--- src/rtl/vae_pkg.sv ---
// Shared encodings for the latent-vector mu/var buffer sequencing blocks.
package vae_pkg;
  typedef enum logic [2:0] {
    ST_CLR, ST_IDLE, ST_MU, ST_VAR, ST_FLUSH, ST_DONE
  } state_e;

  localparam logic MODE_MU   = 1'b0;
  localparam logic MODE_VAR  = 1'b1;
  localparam int   DEPTH_DEF = 8;
endpackage

--- src/rtl/seq_tag_reg.sv ---
// One-stage tag pipeline aligning valid/mode/first/last with the buffer's registered read data.
module seq_tag_reg (
  input  logic clk,
  input  logic rst,
  input  logic read_en_i,
  input  logic mode_i,
  input  logic first_i,
  input  logic last_i,
  output logic valid_o,
  output logic mode_o,
  output logic first_o,
  output logic last_o
);
  logic valid_q, mode_q, first_q, last_q;

  // Tags are gated by read_en so an idle cycle never carries stale first/last.
  always_ff @(posedge clk or posedge rst) begin
    if (rst) begin
      valid_q <= 1'b0;
      mode_q  <= 1'b0;
      first_q <= 1'b0;
      last_q  <= 1'b0;
    end else begin
      valid_q <= read_en_i;
      mode_q  <= read_en_i & mode_i;
      first_q <= read_en_i & first_i;
      last_q  <= read_en_i & last_i;
    end
  end

  assign valid_o = valid_q;
  assign mode_o  = mode_q;
  assign first_o = first_q;
  assign last_o  = last_q;
endmodule

--- src/rtl/latent_buffer_sequencer.sv ---
// Sequences one mu/var circular weight buffer: per vector a mu pass then a var pass of DEPTH reads,
// tagging the buffer's registered output for the PE.
module latent_buffer_sequencer
  import vae_pkg::*;
#(
  parameter int DEPTH = DEPTH_DEF,
  parameter int CNT_W = 8
) (
  input  logic             clk,
  input  logic             rst,
  input  logic             start,
  input  logic [CNT_W-1:0] num_vec,
  input  logic             pe_ready,
  input  logic             abort,
  output logic             buf_rst,
  output logic             buf_read_en,
  output logic             buf_op_mode,
  output logic             pe_valid,
  output logic             pe_mode,
  output logic             pe_first,
  output logic             pe_last,
  output logic             busy,
  output logic             done,
  output logic [CNT_W-1:0] vec_idx
);
  localparam int COL_W = (DEPTH > 1) ? $clog2(DEPTH) : 1;

  state_e           state_q, state_d;
  logic [COL_W-1:0] col_q, col_d;
  logic [CNT_W-1:0] vec_q, vec_d;
  logic [CNT_W-1:0] nvec_q, nvec_d;
  logic             col_last;
  logic [CNT_W:0]   vec_nxt;

  assign col_last = (col_q == COL_W'(DEPTH - 1));
  assign vec_nxt  = {1'b0, vec_q} + (CNT_W + 1)'(1);

  always_ff @(posedge clk or posedge rst) begin
    if (rst) begin
      state_q <= ST_CLR;
      col_q   <= '0;
      vec_q   <= '0;
      nvec_q  <= '0;
    end else begin
      state_q <= state_d;
      col_q   <= col_d;
      vec_q   <= vec_d;
      nvec_q  <= nvec_d;
    end
  end

  always_comb begin
    state_d     = state_q;
    col_d       = col_q;
    vec_d       = vec_q;
    nvec_d      = nvec_q;
    buf_rst     = 1'b0;
    buf_read_en = 1'b0;
    buf_op_mode = MODE_MU;
    busy        = 1'b0;
    done        = 1'b0;
    case (state_q)
      ST_CLR: begin
        // Forces the buffer pointer back to 0 whatever it held before reset or abort.
        buf_rst = 1'b1;
        col_d   = '0;
        vec_d   = '0;
        state_d = ST_IDLE;
      end
      ST_IDLE: begin
        if (start) begin
          if (num_vec != '0) begin
            nvec_d  = num_vec;
            col_d   = '0;
            vec_d   = '0;
            state_d = ST_MU;
          end else begin
            state_d = ST_DONE;
          end
        end
      end
      ST_MU, ST_VAR: begin
        busy        = 1'b1;
        buf_op_mode = (state_q == ST_VAR) ? MODE_VAR : MODE_MU;
        if (abort) begin
          state_d = ST_CLR;
        end else begin
          buf_read_en = pe_ready;
          if (pe_ready) begin
            if (col_last) begin
              col_d = '0;
              if (state_q == ST_MU) begin
                state_d = ST_VAR;
              end else begin
                vec_d   = vec_nxt[CNT_W-1:0];
                state_d = (vec_nxt != {1'b0, nvec_q}) ? ST_MU : ST_FLUSH;
              end
            end else begin
              col_d = col_q + COL_W'(1);
            end
          end
        end
      end
      ST_FLUSH: begin
        // Lets the last var word's tags reach the PE before done.
        busy    = 1'b1;
        state_d = abort ? ST_CLR : ST_DONE;
      end
      ST_DONE: begin
        done    = 1'b1;
        state_d = ST_IDLE;
      end
      default: state_d = ST_CLR;
    endcase
  end

  assign vec_idx = vec_q;

  seq_tag_reg u_tag (
    .clk       (clk),
    .rst       (rst),
    .read_en_i (buf_read_en),
    .mode_i    (buf_op_mode),
    .first_i   (col_q == '0),
    .last_i    (col_last),
    .valid_o   (pe_valid),
    .mode_o    (pe_mode),
    .first_o   (pe_first),
    .last_o    (pe_last)
  );
endmodule
--- config.mk ---
export PLATFORM = asap7
export DESIGN_NAME = latent_buffer_sequencer
export DESIGN_NICKNAME = d
export VERILOG_FILES = /design/src/rtl/vae_pkg.sv /design/src/rtl/seq_tag_reg.sv /design/src/rtl/latent_buffer_sequencer.sv
export SDC_FILE = /design/constraint.sdc
export NUM_CORES = 1
export LEC_CHECK = 0
export ABC_CLOCK_PERIOD_IN_PS = 530
export BUFFER_PORTS_ARGS = -buffer_cell BUFx4_ASAP7_75t_R
export CORE_MARGIN = 1
export CORE_UTILIZATION = 30
export CORNER = WC
export DETAILED_ROUTE_END_ITERATION = 10
export GPL_ROUTABILITY_DRIVEN = 0
export PLACE_DENSITY = 0.6
export SYNTH_ARGS = -nofsm -noshare
export SYNTH_HDL_FRONTEND = slang
export SYNTH_HIERARCHICAL = 1
export SYNTH_MINIMUM_KEEP_SIZE = 0
export SYNTH_SLANG_ARGS = --single-unit
--- constraint.sdc ---
# times in ps, capacitances in fF
create_clock -name clk -period 530 [get_ports clk]
set_input_delay 26.5 -clock clk [delete_from_list [all_inputs] [get_ports clk]]
set_output_delay 26.5 -clock clk [all_outputs]
set_load 10 [all_outputs]
==> summary.md, run 1 <==
| Metric | Value |
|---|---|
| Status | finished clean |
| Distinct cells, synth | 30 |
| Final net count | 251 |
| Post-synth ARST share | 100% |
| VDD IR-drop max | between 1.5 and 2 mV |
| Clock Latency Late Sink | 77 ps |
| R2R cell count | 6 |
| Sink Count | 26 |
| Actual slew at the worst max-slew pin | 121 ps |
| Synth Register Bits | 26 |
| CP startpoint kind | flop |
| DR WL M4 | 20 um |
| Largest stage delay, worst path | 145 ps |
| Crit path max-delay family | flip-flops |
| Antenna diodes | 0 |
| Uppermost layer routed | M5 |
| GRT Resource Usage Total | 4.57% |
| Required time of the critical path | 503 ps |
| Switching pwr | ~78 uW |
| Die ar. | 118 um^2 |
| Vias in the first global route | 1615 |
| Crit path max fanout | 9 |
| DRC viols | 0 |
| Fmax | 2.04 GHz |
| Hold WC Path Type | in -> reg |
| Share of the synthesized area in the top cell type | between 40% and 50% |
| Die height | 10.9 um |
| Crit path DAT | 463 ps |
| Syn Inst Count | 175 |
| Setup bufs post-CTS | 0 |
| Max-cap check violation count | 0 |
| Port buffer count | 29 |
| Worst r2r src | vec_idx[2] |
| Final core utilization | 39.5% |
| DP HPWL | 350 um |
| Max Buffers Root-to-Sink | 2 |
| Cell with the most instances after synthesis | DFFASRHQNx1 |
| Multi-input combinational cell area | 11.7 um^2 |
| Hold path cells | 3 |
| Final period utilization | 92.3% |
| RSZ-0062 raised after global routing | false |
| Share of cells above drive strength 1 | between 30% and 40% |
| Layout area overhead | 27.3% |
| # fillers | 401 |
| Num CTS Buffers | 3 |
| Post-Syn Area | 23.6 um^2 |
| Synth area leader | DFFASRHQNx1 |
| YS warnings | 33 |
| Largest net degree at the start of global routing | 17 |
| Comb power frac | 54.1% |
| Post-route ant nets | 0 |
| Sequential share of the synthesized area | 41.7% |
| # setup viols final | 0 |
| Clock skew | 8.87 ps |
| Ports | 30 |
| Drt via density | 5.69 |
| Routed vias | approximately 1700 |
| Starting Density | 31.1% |
| First-pass GRT wire length | 714 um |
| CP Depth | 4 |
| TritonCTS clock tree | built |
| Sequential share of power | 33.7% |
| DR WL M3 | approximately 210 um |
| Die X | 10.9 um |
| DR iter-0 viols | 30 |
| Clock root cell | BUFx2 |
| Worst hold start | num_vec[1] |
| CP Class | reg -> out |
| Crit path max-delay cell type | DFFASRHQNx1 |
| Cts hold-fix bufs | 11 |
| TNS Setup | 0 ps |
| Most instantiated cells after synthesis | DFFASRHQNx1 (26), INVx1 (25), AO21x1 (15), NAND2x1 (15), OA21x2 (15) |
| Drt pass-1 iters | 2 |
| Wire length per cell | 1.46 um |
| Clock power share | 12.2% |
| Largest cells by area after synthesis | DFFASRHQNx1 (42%), OA21x2 (6.5%), AO21x1 (5.6%) |
| Clock H-tree levels | 1 |
| Pins Over Slew Limit | 0 |
| Switching part of the total | 40.7% |
| Synthesized area per cell | 0.135 um^2 |
| Total congestion overflow | 0 |
| CP Launch Point | state_q[2] |
| CTS clock-pin slew for the worst setup and hold paths | about 70 ps |
| Top_reg_cell synth | DFFASRHQNx1 |
| Max_slew headroom | just over 60% |
| Crit end category | output pin |
| Critical path, cell by cell | AND3x1 -> NAND2x1 -> INVx1 -> BUFx4 |
| Post-CTS sizing | 0 |
| Internal power | around 110 uW |
| WL final | 439 um |
| PwrDens | 6340 nW/um^2 |
| Row count | 32 |
| Leakage power | 331 nW |
| WP buf/inv | 2 |
| Register Area | 9.86 um^2 |
| Final min period | 489 ps |
| M2 WL | 192 um |
| Final hold vios | 0 |
| Core ar. | 76.0 um^2 |
## worst min-delay path, cell delays in order
cell and delay [ps]:
BUFx2 23, BUFx4 38, OA21x2 35
## cells by family (layout without fill, tap and decap cells)
kind of cell / after synthesis / in the layout / synth area share, %
AO/OA/AOI/OAI: 41 / 41 / 18.1
other: 2 / 26 / 0.370
buffers and inverters: 35 / 73 / 8.52
AND/OR/NAND/NOR: 61 / 61 / 24.4
flip-flops: 26 / 26 / 41.7
XOR/XNOR: 10 / 10 / 6.91
## power groups by stage
stage                     Combinational (mW)  Clock [mW]  Sequential (mW)
after floorplan                       0.0888           0           0.0646
after global placement                 0.102           0           0.0653
after detailed placement               0.102           0           0.0653
after CTS                              0.103      0.0237           0.0642
after global routing                   0.107      0.0248           0.0649
final                                  0.103      0.0233           0.0641
## area by class of cell
class	instances	area share (%)
Inverter	25	3.64
Tie cell	26	3.78
Multi-Input combinational cell	112	38.8
Clock buffer	4	1.31
Sequential cell	26	32.8
Timing Repair Buffer	44	13.5
Tap cell	64	6.21
## path summary, 6_finish.rpt
kind / slack (ps) / to
max: 41 / buf_read_en
min: 7 / nvec_q[1]
max reg2reg: 63 / state_q[2]
min reg2reg: 107 / nvec_q[6]
max in group asynchronous: 385 / nvec_q[3]
min in group asynchronous: 11 / u_tag/first_o
## routing by layer
metal,vias to the layer above,GRT usage [%]
M1,675,-
M2,949,10.6
M3,72,8.90
M4,17,0.970
M5,0,1.84
M6,0,0
M7,-,0
## metrics by stage
stage	setup WS, ps	cell area, um^2	hold WS [ps]	std cells	total power [mW]
floorplan	67.9	24.7	11.1	199	0.153
global placement	82.4	28.9	53.6	286	0.167
detailed placement	76.0	28.9	54.4	286	0.168
CTS	37.9	30.1	5.33	301	0.191
global route	18.3	30.1	1.71	301	0.197
finish	40.7	30.1	7.28	301	0.190
## placed cells by master (no fill, tap or decap), drive strengths merged, types with 2 or more instances in the layout
cell       netlist  final
INV             25     25
AO32             4      4
AND4             4      4
AND2             6      6
TIEHI            2     26
AO21            15     15
OR3              8      8
NAND2           15     15
DFFASRHQN       26     26
XNOR2            8      8
AND3            12     12
OR4              4      4
OA21            15     15
NOR2             5      5
XOR2             2      2
OR2              6      6
OAI21            3      3
BUF             10     48
## sequential cells by signal, indices dropped and copies added, names as in the netlist
name,flops
col_q,3
u_tag/first_o,1
state_q,3
u_tag/mode_o,1
u_tag/valid_o,1
nvec_q,8
vec_idx,8
u_tag/last_o,1
Note: power is estimated with default switching activity, not from simulation.
==> run 2: changes to the inputs <==
--- a/config.mk
+++ b/config.mk
@@ -5,7 +5,7 @@
 export SDC_FILE = /design/constraint.sdc
 export NUM_CORES = 1
 export LEC_CHECK = 0
-export ABC_CLOCK_PERIOD_IN_PS = 530
+export ABC_CLOCK_PERIOD_IN_PS = 560
 export BUFFER_PORTS_ARGS = -buffer_cell BUFx4_ASAP7_75t_R
 export CORE_MARGIN = 1
 export CORE_UTILIZATION = 30
@@ -18,3 +18,4 @@
 export SYNTH_HIERARCHICAL = 1
 export SYNTH_MINIMUM_KEEP_SIZE = 0
 export SYNTH_SLANG_ARGS = --single-unit
+export TNS_END_PERCENT = 1
==> constraint.sdc (replaced) <==
# times in ps, capacitances in fF
create_clock -name clk -period 560 [get_ports clk]
set_input_delay 28 -clock clk [delete_from_list [all_inputs] [get_ports clk]]
set_output_delay 28 -clock clk [all_outputs]
set_load 10 [all_outputs]
==> run 2 against run 1 <==
Sequential share of layout area grew 0.080 points. Largest cell class unchanged. Global-route usage is essentially flat. First-iteration DRC count grew 37%. Highest routed layer unchanged. Via count shrank 2.6%. Largest power group unchanged. Sequential power shrank 4.1%. Critical path type is now reg -> reg. Combinational power shrank 7%.
==> summary.md, run 2 (synthesized netlist as in run 1, its figures left out) <==
| Metric | Value |
|---|---|
| PwrDens | 5980 nW/um^2 (was 6340 nW/um^2) |
| Status | finished clean (unchanged) |
| Multi-input combinational cell area | 11.7 um^2 (unchanged) |
| Tot Pwr | 179 uW (was 190 uW) |
| Required time of the critical path | 610 ps (was 503 ps) |
| Post-CTS sizing | 0 (unchanged) |
| Worst r2r src | vec_idx[1] (was vec_idx[2]) |
| Largest stage delay, worst path | 132 ps (was 145 ps) |
| DP HPWL | 345 um (was 350 um) |
| Register Area | 9.86 um^2 (unchanged) |
| DR iter-0 viols | 41 (was 30) |
| Wire length per cell | 1.41 um (was 1.46 um) |
| Final period utilization | between 80 and 90% |
| Port buffer count | 29 (unchanged) |
| Clock root cell | BUFx2 (unchanged) |
| DRC viols | 0 (unchanged) |
| Drt via density | 5.56 (was 5.69) |
| M2 WL | 176 um (was 192 um) |
| Actual slew at the worst max-slew pin | 147 ps (was 121 ps) |
| CTS clock-pin slew for the worst setup and hold paths | 70 ps (about the same) |
| TritonCTS clock tree | built (unchanged) |
| Worst hold start | num_vec[2] (was num_vec[1]) |
| Antenna diodes | 0 (unchanged) |
| Sink Count | 26 (unchanged) |
| Final hold vios | 0 (unchanged) |
| Hold WC Path Type | in -> reg (unchanged) |
| # fillers | 405 (was 401) |
| Layout area overhead | 27.0% (was 27.3%) |
| CP startpoint kind | flop (unchanged) |
| Clock H-tree levels | 1 (unchanged) |
| Die ar. | 118 um^2 (unchanged) |
| WL final | 424 um (was 439 um) |
| Ports | 30 (unchanged) |
| RSZ-0062 raised after global routing | false (unchanged) |
| Leakage power | 329 nW (was 331 nW) |
| Final min period | between 400 and 500 ps |
| Max-cap check violation count | 0 (unchanged) |
| Setup bufs post-CTS | 0 (unchanged) |
| DP Worst Slack | 77.0 ps (was 76.0 ps) |
| Design Area, Final | 30.0 um^2 (was 30.1 um^2) |
| Largest net degree at the start of global routing | 23 (was 17) |
| Max_slew headroom | 54.2% (was 62.3%) |
| CP Launch Point | vec_idx[1] (was state_q[2]) |
| Crit path DAT | 547 ps (was 463 ps) |
| Vias in the first global route | 1586 (was 1615) |
| Starting Density | 31.1% (unchanged) |
| CP Class | reg -> reg (was reg -> out) |
| Post-route ant nets | 0 (unchanged) |
| Critical path, cell by cell | OR4x1 -> OR2x4 -> XNOR2x2 -> AND4x2 -> AND3x1 -> OA21x2 (was AND3x1 -> NAND2x1 -> INVx1 -> BUFx4) |
| Pins Over Slew Limit | 0 (unchanged) |
| Share of cells above drive strength 1 | 36.0% (was 36.3%) |
| # setup viols final | 0 (unchanged) |
| Crit path max-delay cell type | DFFASRHQNx1 (unchanged) |
| Final net count | 250 (was 251) |
| Final setup margin | 62.8 ps (was 40.7 ps) |
| Commonest cells after routing, fill and taps aside | BUFx4 (29), DFFASRHQNx1 (26), TIEHIx1 (26) (unchanged) |
| Crit end category | flop (was output pin) |
| Die height | 10.9 um (unchanged) |
| TNS Setup | 0 ps (unchanged) |
| Placed Area | 28.8 um^2 (was 28.9 um^2) |
| # placed instances | 285 (was 286) |
| Max Buffers Root-to-Sink | 2 (unchanged) |
| GRT Resource Usage Total | 4.57% (about the same) |
| Clock skew | 9.13 ps (was 8.87 ps) |
| Non-Filler Instances | 300 (was 301) |
| Crit path max fanout | 8 (was 9) |
| First-pass GRT wire length | 718 um (was 714 um) |
| Routed vias | 1668 (was 1713) |
| Worst hold slack | 9.90 ps (was 7.28 ps) |
| Clock Latency Late Sink | 76 ps (was 77 ps) |
| DR WL M3 | 210 um (unchanged) |
| Num CTS Buffers | 3 (unchanged) |
| Most common cell after layout, fill and taps aside | BUFx4 (unchanged) |
| Uppermost layer routed | M5 (unchanged) |
| DR WL M4 | 20 um (unchanged) |
| VDD IR-drop max | 1.23 mV (was 1.60 mV) |
| Core ar. | 76.0 um^2 (unchanged) |
| Row count | 32 (unchanged) |
| Die X | 10.9 um (unchanged) |
| Final core utilization | 39.4% (was 39.5%) |
| Fmax | 2.01 GHz |
| Drt pass-1 iters | 2 (unchanged) |
| Total congestion overflow | 0 (unchanged) |
-- run 2: changes by cell type in the layout (fill, tap and decap cells not counted) --
cell | before | now
BUFx2 | 18 | 17
-- run 2: area by class of cell --
cell class	count	area share, %
multi-input cells	112	38.9
tie cells	26	3.79
clock buffers	4	1.31
flip-flops and latches	26	32.9
repair buffers	43	13.3
inverters	25	3.65
well taps	64	6.22
-- run 2: power breakdown --
part | internal (mW) | total [mW] | switching (mW)
sequential | 0.0498 | 0.0615 | 0.0116
clock | 0.00905 | 0.0218 | 0.0128
combinational | 0.0477 | 0.0960 | 0.0481
-- run 2: critical path: cells and delay by family, from the launching register on --
| kind | cells | cell delay, ps |
|---|---|---|
| compound gates | 1 | 31 |
| xor+xnor | 1 | 46 |
| flops | 1 | 132 |
| simple gates | 4 | 262 |
-- run 2: what timing repair did --
| item | CTS | global route |
|---|---|---|
| hold buffers | 11 | 0 |
| endpoints found under the setup margin | 0 | 0 |
| hold endpoints to repair | 13 | 0 |
-- run 2: final timing paths --
check / to / cells past startpoint / slack [ps]
worst max-delay path: state_q[2] / 6 / 63
worst min-delay path: nvec_q[2] / 3 / 10
worst max register to register: state_q[2] / 6 / 63
worst min register to register: nvec_q[4] / 2 / 106
max in group asynchronous: nvec_q[0] / 4 / 478
min in group asynchronous: u_tag/mode_o / 4 / 13
-- run 2: routing by layer --
layer / GRT usage, % / up-vias
M7: 0 / -
M6: 0 / 0
M5: 1.77 / 0
M4: 1.17 / 16
M3: 9.26 / 61
M2: 10.0 / 918
M1: - / 673
